--- src/rtl/multi_chan_gated_counter_pkg.sv ---
// -----------------------------------------------------------------------------
// multi_chan_gated_counter_pkg
// Shared types and helpers for the multi-channel clock-gated counter.
//   chan_state_e     : per-channel idle FSM state (ACTIVE / GATED)
//   MODE_WRAP/SAT    : overflow mode selectors for the SAT parameter
//   idle_cnt_width() : width of the per-channel idle counter
// -----------------------------------------------------------------------------
package multi_chan_gated_counter_pkg;

    localparam int unsigned MODE_WRAP = 0;
    localparam int unsigned MODE_SAT  = 1;

    typedef enum logic {
        ACTIVE = 1'b0,
        GATED  = 1'b1
    } chan_state_e;

    // Idle counter must hold values 0..IDLE_CYC.
    function automatic int unsigned idle_cnt_width(input int unsigned idle_cyc);
        return (idle_cyc < 1) ? 1 : $clog2(idle_cyc + 1);
    endfunction

endpackage

--- src/rtl/gated_counter_chan.sv ---
// -----------------------------------------------------------------------------
// gated_counter_chan
// One channel: accumulating counter (wrap or saturate), terminal-count pulse,
// and idle detector driving a clock-gate enable.
// Ports:
//   clk, rst     : clock, asynchronous active-high reset
//   increase_i   : per-cycle increment
//   clr_i        : synchronous clear (wins over increase_i)
//   count_o      : registered count
//   tc_o         : registered one-cycle terminal-count pulse
//   gate_en_o    : clock-gate enable (combinational on act)
//   active_o     : registered state is ACTIVE
// -----------------------------------------------------------------------------
module gated_counter_chan
    import multi_chan_gated_counter_pkg::*;
#(
    parameter int unsigned CW       = 8,
    parameter int unsigned IW       = 3,
    parameter int unsigned IDLE_CYC = 4,
    parameter int unsigned SAT      = MODE_WRAP
) (
    input  logic          clk,
    input  logic          rst,
    input  logic [IW-1:0] increase_i,
    input  logic          clr_i,
    output logic [CW-1:0] count_o,
    output logic          tc_o,
    output logic          gate_en_o,
    output logic          active_o
);

    localparam int unsigned   ICW       = idle_cnt_width(IDLE_CYC);
    localparam int unsigned   SW        = CW + 1;
    localparam logic [CW-1:0] CNT_MAX   = '1;
    localparam logic [ICW-1:0] IDLE_LAST = ICW'(IDLE_CYC - 1);

    logic           act;
    logic [CW:0]    sum;
    logic [CW-1:0]  count_q, count_d;
    logic           tc_q, tc_d;
    chan_state_e    state_q;
    logic [ICW-1:0] idle_q;

    assign act = (increase_i != '0) | clr_i;
    assign sum = {1'b0, count_q} + SW'(increase_i);

    // Next count / terminal-count decode
    always_comb begin
        count_d = count_q;
        tc_d    = 1'b0;
        if (clr_i) begin
            count_d = '0;
        end else if (increase_i != '0) begin
            if (SAT == MODE_SAT) begin
                if (sum[CW] || (sum[CW-1:0] == CNT_MAX)) begin
                    count_d = CNT_MAX;
                    // pulse only on the edge into max, not while pinned there
                    tc_d    = (count_q != CNT_MAX);
                end else begin
                    count_d = sum[CW-1:0];
                end
            end else begin
                count_d = sum[CW-1:0];
                tc_d    = sum[CW];
            end
        end
    end

    // Count register loads only on act (gated clock domain); tc clears every cycle
    always_ff @(posedge clk or posedge rst) begin
        if (rst) begin
            count_q <= '0;
            tc_q    <= 1'b0;
        end else begin
            tc_q <= tc_d;
            if (act) begin
                count_q <= count_d;
            end
        end
    end

    // Idle FSM: gate after IDLE_CYC consecutive idle cycles
    always_ff @(posedge clk or posedge rst) begin
        if (rst) begin
            state_q <= ACTIVE;
            idle_q  <= '0;
        end else begin
            case (state_q)
                ACTIVE: begin
                    if (act) begin
                        idle_q <= '0;
                    end else begin
                        idle_q <= idle_q + ICW'(1);
                        if (idle_q == IDLE_LAST) begin
                            state_q <= GATED;
                        end
                    end
                end
                GATED: begin
                    if (act) begin
                        state_q <= ACTIVE;
                        idle_q  <= '0;
                    end
                end
                default: begin
                    state_q <= ACTIVE;
                    idle_q  <= '0;
                end
            endcase
        end
    end

    assign count_o   = count_q;
    assign tc_o      = tc_q;
    // act bypass keeps the waking increment from being lost
    assign gate_en_o = (state_q != GATED) | act;
    assign active_o  = (state_q == ACTIVE);

endmodule

--- src/rtl/multi_chan_gated_counter.sv ---
// -----------------------------------------------------------------------------
// multi_chan_gated_counter
// CH independent clock-gated counters; slices buses and reduces busy.
// Ports:
//   clk, rst    : clock, asynchronous active-high reset
//   increase_i  : CH*IW, channel i at [i*IW +: IW]
//   clr_i       : CH per-channel synchronous clear
//   count_o     : CH*CW, channel i at [i*CW +: CW]
//   tc_o        : CH one-cycle terminal-count pulses
//   gate_en_o   : CH per-channel clock-gate enables
//   busy_o      : any channel in ACTIVE state
// -----------------------------------------------------------------------------
module multi_chan_gated_counter
    import multi_chan_gated_counter_pkg::*;
#(
    parameter int unsigned CH       = 4,
    parameter int unsigned CW       = 8,
    parameter int unsigned IW       = 3,
    parameter int unsigned IDLE_CYC = 4,
    parameter int unsigned SAT      = MODE_WRAP
) (
    input  logic             clk,
    input  logic             rst,
    input  logic [CH*IW-1:0] increase_i,
    input  logic [CH-1:0]    clr_i,
    output logic [CH*CW-1:0] count_o,
    output logic [CH-1:0]    tc_o,
    output logic [CH-1:0]    gate_en_o,
    output logic             busy_o
);

    if ((IDLE_CYC < 1) || (IW > CW)) begin : gen_param_err
        $error("multi_chan_gated_counter: need IDLE_CYC >= 1 and IW <= CW");
    end

    logic [CH-1:0] active;

    for (genvar i = 0; i < CH; i++) begin : gen_ch
        gated_counter_chan #(
            .CW       (CW),
            .IW       (IW),
            .IDLE_CYC (IDLE_CYC),
            .SAT      (SAT)
        ) u_chan (
            .clk        (clk),
            .rst        (rst),
            .increase_i (increase_i[i*IW +: IW]),
            .clr_i      (clr_i[i]),
            .count_o    (count_o[i*CW +: CW]),
            .tc_o       (tc_o[i]),
            .gate_en_o  (gate_en_o[i]),
            .active_o   (active[i])
        );
    end

    assign busy_o = |active;

endmodule
--- config.mk ---
export PLATFORM = ihp-sg13g2
export DESIGN_NAME = multi_chan_gated_counter
export DESIGN_NICKNAME = d
export VERILOG_FILES = /design/src/rtl/multi_chan_gated_counter_pkg.sv /design/src/rtl/gated_counter_chan.sv /design/src/rtl/multi_chan_gated_counter.sv
export SDC_FILE = /design/constraint.sdc
export NUM_CORES = 1
export LEC_CHECK = 0
export BUFFER_PORTS_ARGS = -buffer_cell sg13g2_buf_1
export CELL_PAD_IN_SITES_DETAIL_PLACEMENT = 0
export CELL_PAD_IN_SITES_GLOBAL_PLACEMENT = 1
export CORE_MARGIN = 24
export CORE_UTILIZATION = 30
export DETAILED_ROUTE_END_ITERATION = 6
export PLACE_DENSITY_LB_ADDON = 0.1
export SLEW_MARGIN = 20
export SYNTH_ARGS = -nofsm -noshare
export SYNTH_HDL_FRONTEND = slang
export SYNTH_SLANG_ARGS = --single-unit
--- constraint.sdc ---
create_clock -name clk -period 1.6 [get_ports clk]
set_input_delay 0.32 -clock clk [delete_from_list [all_inputs] [get_ports clk]]
set_output_delay 0.32 -clock clk [all_outputs]
set_load 0.1 [all_outputs]
==> results of run 1 <==
through the flow:
stage	setup WS (ps)	cells
floorplan	162	265
global placement	293	324
detailed placement	293	324
CTS	284	337
global route	222	337
finish	315	337
layout make-up:
type,count,share of cell area [%]
Clock inverter,4,0.417
Inverter,8,0.835
Sequential cell,52,48.8
Clock buffer,9,2.50
Timing Repair Buffer,72,10.7
Multi-Input combinational cell,192,36.7
per-layer routing:
metal | vias up | routed length (um) | GRT usage, %
Metal4 | 0 | 70 | 0
Metal5 | - | 0 | 0
Metal1 | 1041 | - | -
Metal3 | 8 | 3720 | 6.39
Metal2 | 773 | 4210 | 9.16
cell usage after synthesis:
| cell | number |
|---|---|
| dfrbpq_1 | 52 |
| or2_1 | 3 |
| xor2_1 | 14 |
| or3_1 | 1 |
| inv_1 | 8 |
| a22oi_1 | 4 |
| nor2b_1 | 12 |
| nor2_1 | 54 |
| nand3b_1 | 2 |
| or4_1 | 3 |
| nor3_1 | 7 |
| o21ai_1 | 7 |
| buf_4 | 1 |
| nor4_1 | 2 |
| xnor2_1 | 28 |
| buf_1 | 12 |
| and2_1 | 10 |
| nand4_1 | 7 |
| and3_1 | 2 |
| nand2b_1 | 4 |
| a21oi_1 | 5 |
| mux2_1 | 2 |
| nand2_1 | 19 |
| nand3_1 | 6 |
kinds of logic after synthesis:
kind of cell    count (synthesis)  share of synthesized area [%]
simple gates                  132                           24.2
flops                          52                           55.3
xor+xnor                       42                           13.2
buf+inv                        21                           3.15
compound gates                 16                           3.31
mux                             2                          0.788
worst max-delay path by stage:
| stage | start | end | slack [ps] | cells past startpoint |
|---|---|---|---|---|
| after floorplan | rst | gen_ch[0].u_chan.count_o[0] | 160 | 1 |
| after global placement | increase_i[7] | gen_ch[2].u_chan.count_o[7] | 290 | 6 |
| after detailed placement | increase_i[11] | gate_en_o[3] | 290 | 5 |
| after CTS | gen_ch[0].u_chan.state_q | busy_o | 280 | 2 |
| after global routing | gen_ch[0].u_chan.state_q | busy_o | 220 | 2 |
| final | increase_i[11] | gate_en_o[3] | 310 | 5 |
state kept, by name, summed over array words and instances, names as in the netlist:
| signal | cells |
|---|---|
| gen_ch.u_chan.tc_o | 4 |
| gen_ch.u_chan.idle_q | 12 |
| gen_ch.u_chan.count_o | 32 |
| gen_ch.u_chan.state_q | 4 |
cells in the final DEF, fill, tap and decap left out, types with 3 or more instances in the layout:
master	n
nor2b_1	12
xnor2_1	28
nor3_1	7
a22oi_1	4
a21oi_1	5
o21ai_1	7
and2_1	10
buf_4	11
nand3_1	6
nand2b_1	4
or4_1	3
inv_1	12
dfrbpq_1	52
buf_2	3
or2_1	3
nand4_1	7
buf_1	66
nand2_1	19
xor2_1	14
nor2_1	54
power by group through the flow:
| stage | clock network, mW | registers (mW) | logic (mW) |
|---|---|---|---|
| 6_report | 0.505 | 1.89 | 0.482 |
| 3_3_place_gp | 0 | 1.92 | 0.493 |
| 2_1_floorplan | 0 | 2.14 | 0.164 |
| 5_1_grt | 0.586 | 1.89 | 0.518 |
| 4_1_cts | 0.535 | 1.89 | 0.491 |
| 3_5_place_dp | 0 | 1.92 | 0.489 |
==> results.json, run 1 <==
{
  "grt_pass1_vias": 2015,
  "numCtsBuffers": 9,
  "ir_drop_uv": 3070,
  "clkPwrFrac_pct": 17.6,
  "die-area_um2": 29600,
  "syn_area_per_cell_um2": 17.4,
  "diodes": 0,
  "die_w_um": 172,
  "postCtsSetupRepairBufs": 0,
  "p_int_mw": 2.17,
  "worstReg2RegEnd": "gen_ch[2].u_chan.count_o[7]",
  "worstPathCellList": "buf_1, or4_1, inv_1, nand2_1, buf_4",
  "swShare_pct": 24.4,
  "finalWeightedCongestion": 0.484,
  "portBuffers": 58,
  "cts_resized": 0,
  "num_tap_cells": 0,
  "p_per_area_nw_per_um2": 551,
  "seqPwrFrac_pct": 65.7,
  "whs_ps": 243,
  "r2r_slack_ps": 490,
  "area.sequential_um2": 2550,
  "clk_path_buf_depth": 2,
  "period_minus_slack_ps": 1290,
  "end_kind": "output pin",
  "first_pass_iters": 4,
  "insertion_delay_ps": 230,
  "synth_cells": 265,
  "worstHoldPathCells": 2,
  "synth_warnings": 1,
  "rsz0062_at_grt": "false",
  "yosysUniqueCellTypes": 24,
  "cts.htree.levels": 3,
  "postSynthNetCount": 283,
  "vias": 1822,
  "hold_end": "gen_ch[1].u_chan.count_o[2]",
  "p_leak_nw": 622,
  "nFillCells": 993,
  "tritoncts": "built",
  "cts_root_buf": "buf_4",
  "hold_buffers": 0,
  "hold_class": "in2reg",
  "placementRows": 32,
  "grt_max_degree": 9,
  "viasPerCell": 5.41,
  "slew_headroom_pct": 83.0,
  "fanout_violations": 0,
  "yosysTopAreaCell": "dfrbpq_1",
  "dpl.hpwl_mm": 6.31,
  "start_util_pct": 30.8,
  "arrival_ps": 970,
  "max-cap-violations": 0,
  "finalSetupViolations": 0,
  "hold_violations": 0,
  "p_sw_uw": 701,
  "fin_skew_ps": 3.13,
  "comb_power_share_pct": 16.8,
  "gr-total-overflow": 0,
  "finish.utilization_pct": 34.8,
  "drtAntennaViolNets": 0,
  "yosysTopAreaCellShare_pct": 55.3,
  "grt_usage_pct": 3.81,
  "start_kind": "input pin",
  "design_area_um2": 5220,
  "drive_above_1_share_pct": 4.45,
  "die_y_um": 172,
  "total_power_mw": 2.88,
  "max_stage_delay_ps": 290,
  "crit_path_max_fanout": 5,
  "remaining_drc_errors": 0,
  "placed_area_um2": 5060,
  "pin_count": 59,
  "final.period_utilization_pct": 80.3,
  "crit_slowest_cell": "or4_1",
  "cp_top_family": "simple AND/OR/NAND/NOR gates",
  "cp.required_ps": 1280,
  "holdCritStartpoint": "clr_i[1]",
  "coreArea_um2": 15000,
  "wl_per_cell_um": 23.7,
  "cp_num_buf_inv": 3,
  "area_growth_pct": 13.2,
  "clk_pin_slew_ps": 50,
  "fmax_ghz": 0.778,
  "synthTopCellsByArea": "dfrbpq_1 55%, xnor2_1 8.8%, nor2_1 8.5%",
  "seq_area_frac_synth_pct": 55.3,
  "r2r_cells": 5,
  "wl_mm": 8.00,
  "path_class": "in2out",
  "status": "finished clean",
  "rr_startpoint": "gen_ch[2].u_chan.count_o[1]",
  "finalSetupTns_ps": 0,
  "cts_num_sinks": 52,
  "slew_viol_final": 0,
  "drtIter0Drc": 53,
  "multi_input_area_um2": 1910,
  "tightest_slew_ps": 426,
  "antenna_found_initial": 0,
  "nets": 353,
  "grt_pass1_wl_mm": 12.5,
  "syn_area_um2": 4610,
  "synth-seq-cells": 52
}
Note: power is estimated with default switching activity, not from simulation.
==> run 2: changes to the inputs <==
ABC_AREA = 1   (was default)
clock period = 1.25 ns   (was 1.6 ns; I/O delays follow)
==> results.json, run 2 <==
{
  "p_leak_nw": 578,
  "rsz0062_at_grt": "false",
  "dr_wl_metal3_mm": 3.70,
  "yosysUniqueCellTypes": 19,
  "grt_usage_pct": 4.12,
  "remaining_drc_errors": 0,
  "wl_mm": 8.33,
  "clk_pin_slew_ps": 50,
  "die-area_um2": 28700,
  "yosysTopAreaCell": "dfrbpq_1",
  "largest_reg_flops": 32,
  "drive_above_1_share_pct": 16.9,
  "postSynthNetCount": 292,
  "drtIter0Drc": 81,
  "vias": 1934,
  "portBuffers": 58,
  "final.period_utilization_pct": 88.1,
  "cts_num_sinks": 52,
  "placed_area_um2": 5040,
  "synth_warnings": 1,
  "coreArea_um2": 14200,
  "synthTopCellsByArea": "dfrbpq_1 58%, a21oi_1 4.9%, nor2_1 4.8%",
  "cp.required_ps": 1000,
  "synth_cells": 274,
  "max-cap-violations": 0,
  "start_kind": "input pin",
  "syn_area_um2": 4420,
  "final_common_cell": "buf_1",
  "yosysTopAreaCellShare_pct": 57.7,
  "hold_violations": 0,
  "fanout_violations": 0,
  "path_class": "in2out",
  "postCtsSetupRepairBufs": 0,
  "design_area_um2": 5210,
  "grt_pass1_wl_mm": 13.3,
  "finalWeightedCongestion": 0.493,
  "slew_viol_final": 0,
  "dpl.hpwl_mm": 6.66,
  "highest_layer": "Metal4",
  "grt_max_degree": 9,
  "finalSetupViolations": 0,
  "placementRows": 31,
  "final_cell_mix": "48 x buf_1, 47 x dfrbpq_1, 38 x inv_1",
  "diodes": 0,
  "synth_most_common_cell": "dfrbpq_1",
  "status": "finished clean",
  "nets": 371,
  "clk_path_buf_depth": 2,
  "seq_area_frac_synth_pct": 57.7,
  "numCtsBuffers": 9,
  "die_y_um": 169,
  "synth_commonest_cells": "52 x dfrbpq_1, 35 x inv_1, 29 x nor2_1",
  "multi_input_area_um2": 1630,
  "synth-seq-cells": 52,
  "wl_per_cell_um": 23.4,
  "insertion_delay_ps": 240,
  "viasPerCell": 5.43,
  "crit_path_max_fanout": 3,
  "area_growth_pct": 17.9,
  "period_minus_slack_ps": 1100,
  "nFillCells": 920,
  "syn_area_per_cell_um2": 16.1,
  "hold_class": "in2reg",
  "fin_skew_ps": 8.76,
  "tightest_slew_ps": 427,
  "wl_metal2_mm": 4.62,
  "arrival_ps": 850,
  "ir_drop_uv": 5160,
  "grt_pass1_vias": 2062,
  "num_tap_cells": 0,
  "drtAntennaViolNets": 0,
  "tritoncts": "built",
  "gr-total-overflow": 0,
  "first_pass_iters": 4,
  "synth_ff_type": "dfrbpq_1",
  "antenna_found_initial": 0,
  "area.sequential_um2": 2560,
  "cts_root_buf": "buf_4",
  "pin_count": 59,
  "start_util_pct": 31.2,
  "cts.htree.levels": 3,
  "die_w_um": 169,
  "end_kind": "output pin",
  "whs_ps": 226,
  "fmax_ghz": 0.908,
  "slew_headroom_pct": 83.0,
  "routed-wl-metal4_um": 11,
  "p_per_area_nw_per_um2": 696
}
-- run 2: report_power, final --
group	total [mW]	switching, mW	internal, mW
clock	0.668	0.383	0.285
combinational	0.503	0.381	0.122
sequential	2.45	0.0649	2.39
-- run 2: kinds of logic after synthesis --
logic type | after synthesis | share of synthesized area, %
buffers and inverters | 43 | 5.63
DFF | 52 | 57.7
xor gates and xnor gates | 5 | 1.64
AOI/OAI and AO/OA | 47 | 10.1
and+or+nand+nor | 127 | 24.9
-- run 2: final timing paths --
check	from	endpoint	slack, ps	depth (start not counted)
worst max-delay path	increase_i[2]	gate_en_o[0]	150	4
worst min-delay path	increase_i[6]	gen_ch[2].u_chan.count_o[0]	230	3
worst max register to register	gen_ch[3].u_chan.count_o[0]	gen_ch[3].u_chan.count_o[7]	250	6
worst min register to register	gen_ch[2].u_chan.idle_q[1]	gen_ch[2].u_chan.idle_q[1]	310	2
max in group asynchronous	rst	gen_ch[2].u_chan.count_o[5]	620	4
min in group asynchronous	rst	gen_ch[0].u_chan.count_o[4]	280	2
-- run 2: cell type report --
class / instances / share of cell area (%)
Inverter: 35 / 3.69
Clock inverter: 4 / 0.418
Sequential cell: 52 / 49.1
Clock buffer: 10 / 2.65
Timing Repair Buffer: 76 / 12.8
Multi-Input combinational cell: 179 / 31.3
-- run 2: repair_timing --
| action | 4_1_cts | 5_1_grt |
|---|---|---|
| resized for setup | 0 | 1 |
| hold buffers | 0 | 0 |
| setup endpoints to repair | 0 | 1 |
-- run 2: metal layers --
metal,up-vias,track usage [%]
Metal3,6,6.63
Metal1,1101,-
Metal2,827,10.2
Metal5,-,0
Metal4,0,0
-- run 2: stage by stage --
step	setup TNS (ps)	power (mW)	setup WS (ps)	instances	util, %
CTS	0	3.67	102	356	36.7
finish	0	3.63	148	356	36.8
global route	0	3.77	62.5	356	36.8
global placement	0	3.00	113	342	35.5
detailed placement	0	3.00	108	342	35.5
floorplan	-44.1	2.86	-44.1	274	-
-- run 2: worst max-delay path, cell delays in order --
cell and delay, ps:
buf_1 80, nor4_1 230, nand2_1 150, buf_8 140
==> run 3: changes to the inputs <==
PLACE_DENSITY = 0.65   (was default)
PLACE_DENSITY_LB_ADDON = default   (was 0.1)
==> results.json, run 3 (synthesis results as in run 2) <==
{
  "slew_viol_final": 0,
  "area_growth_pct": 17.5,
  "numCtsBuffers": 9,
  "holdCritStartpoint": "increase_i[6]",
  "final.period_utilization_pct": 91.2,
  "hold_violations": 0,
  "remaining_drc_errors": 0,
  "fin_skew_ps": 9.00,
  "ir_drop_uv": 6000,
  "worstSetupStartpoint": "increase_i[5]",
  "nets": 369,
  "grt_usage_pct": 4.04,
  "gr-total-overflow": 0,
  "nFillCells": 922,
  "r2r_slack_ps": 230,
  "num_tap_cells": 0,
  "grt_max_degree": 9,
  "vias": 1964,
  "final_cells": 355,
  "viasPerCell": 5.53,
  "design_area_um2": 5190,
  "diodes": 0,
  "start_kind": "input pin",
  "clk_pin_slew_ps": 50,
  "cts_root_buf": "buf_4",
  "status": "finished clean",
  "fanout_violations": 0,
  "hold_class": "in2reg",
  "first_pass_iters": 4,
  "dpl.hpwl_mm": 6.49,
  "die-area_um2": 28700,
  "slew_headroom_pct": 82.9,
  "rsz0062_at_grt": "false",
  "period_minus_slack_ps": 1140,
  "rr_startpoint": "gen_ch[0].u_chan.count_o[0]",
  "clk_path_buf_depth": 2,
  "drive_above_1_share_pct": 15.8,
  "drtAntennaViolNets": 0,
  "p_leak_nw": 579,
  "pin_count": 59,
  "final_cell_mix": "51 x buf_1, 47 x dfrbpq_1, 38 x inv_1",
  "placed_area_um2": 5010,
  "tritoncts": "built",
  "final_common_cell": "buf_1",
  "worstHoldPathCells": 3,
  "cts_num_sinks": 52,
  "cp.required_ps": 1000,
  "largest_reg_flops": 32,
  "insertion_delay_ps": 240,
  "end_kind": "output pin",
  "grt_pass1_vias": 2118,
  "grt_pass1_wl_mm": 13.0,
  "max-cap-violations": 0,
  "die_y_um": 169,
  "whs_ps": 232,
  "antenna_found_initial": 0,
  "cts.htree.levels": 3,
  "portBuffers": 58,
  "crit_path_max_fanout": 3,
  "placementRows": 31,
  "dpl_worst_slack_ps": 87.7,
  "fmax_ghz": 0.877,
  "p_per_area_nw_per_um2": 698,
  "finalWorstSetupSlack_ps": 110,
  "tightest_slew_ps": 429,
  "drtIter0Drc": 66,
  "r2r_cells": 6,
  "wl_per_cell_um": 22.9,
  "finalSetupViolations": 0,
  "wl_mm": 8.14,
  "start_util_pct": 31.2,
  "finalWeightedCongestion": 0.509,
  "coreArea_um2": 14200,
  "dp_cells": 340,
  "path_class": "in2out",
  "die_w_um": 169,
  "finalSetupTns_ps": 0,
  "arrival_ps": 890
}
==> run 3: cell types whose count changed in the layout (fill, tap and decap cells not counted) <==
cell   previous run  this run
buf_1            48        51
buf_2            24        21
buf_4            10         9
==> run 3: final cells by class <==
| cell class | instances | area, um2 | area share (%) |
|---|---|---|---|
| clock buffers | 11 | 145 | 2.80 |
| clock inverters | 4 | 21.8 | 0.420 |
| inverters | 35 | 192 | 3.71 |
| multi-input cells | 179 | 1630 | 31.5 |
| flip-flops and latches | 52 | 2560 | 49.3 |
| repair buffers | 74 | 640 | 12.3 |
==> run 3: final timing paths <==
path,end
setup / recovery,gate_en_o[1]
max in group asynchronous,gen_ch[0].u_chan.count_o[7]
hold reg to reg,gen_ch[0].u_chan.tc_o
hold / removal,gen_ch[2].u_chan.count_o[0]
setup reg to reg,gen_ch[0].u_chan.count_o[7]
min in group asynchronous,gen_ch[0].u_chan.idle_q[0]
==> run 3: power breakdown <==
group | internal, mW | total [mW] | switching [mW]
sequential | 2.39 | 2.46 | 0.0657
clock | 0.293 | 0.668 | 0.374
combinational | 0.117 | 0.497 | 0.380
total | 2.80 | 3.62 | 0.821
==> run 3: worst max-delay path: stages <==
cell and delay [ps]:
buf_1 80, nor4_1 250, nand2_1 160, buf_8 150
==> run 3: per-stage QoR <==
step	utilization, %	power (mW)
after floorplan	-	2.86
after global placement	35.4	2.99
after detailed placement	35.4	2.99
after CTS	36.5	3.66
after global routing	36.6	3.77
final	36.6	3.62
==> run 3: repair_timing <==
action,in CTS,in global routing
setup buffers,0,0
resized for setup,0,1
hold buffers,0,0
endpoints found under the setup margin,0,1
==> run 3: per-layer routing <==
layer | track usage [%] | routed length [um] | part of all wire, % | vias to the layer above
Metal5 | 0 | 0 | 0 | -
Metal2 | 9.20 | 4180 | 51 | 858
Metal1 | - | - | - | 1097
Metal3 | 7.14 | 3930 | 48 | 9
Metal4 | 0 | 28 | 0.34 | 0
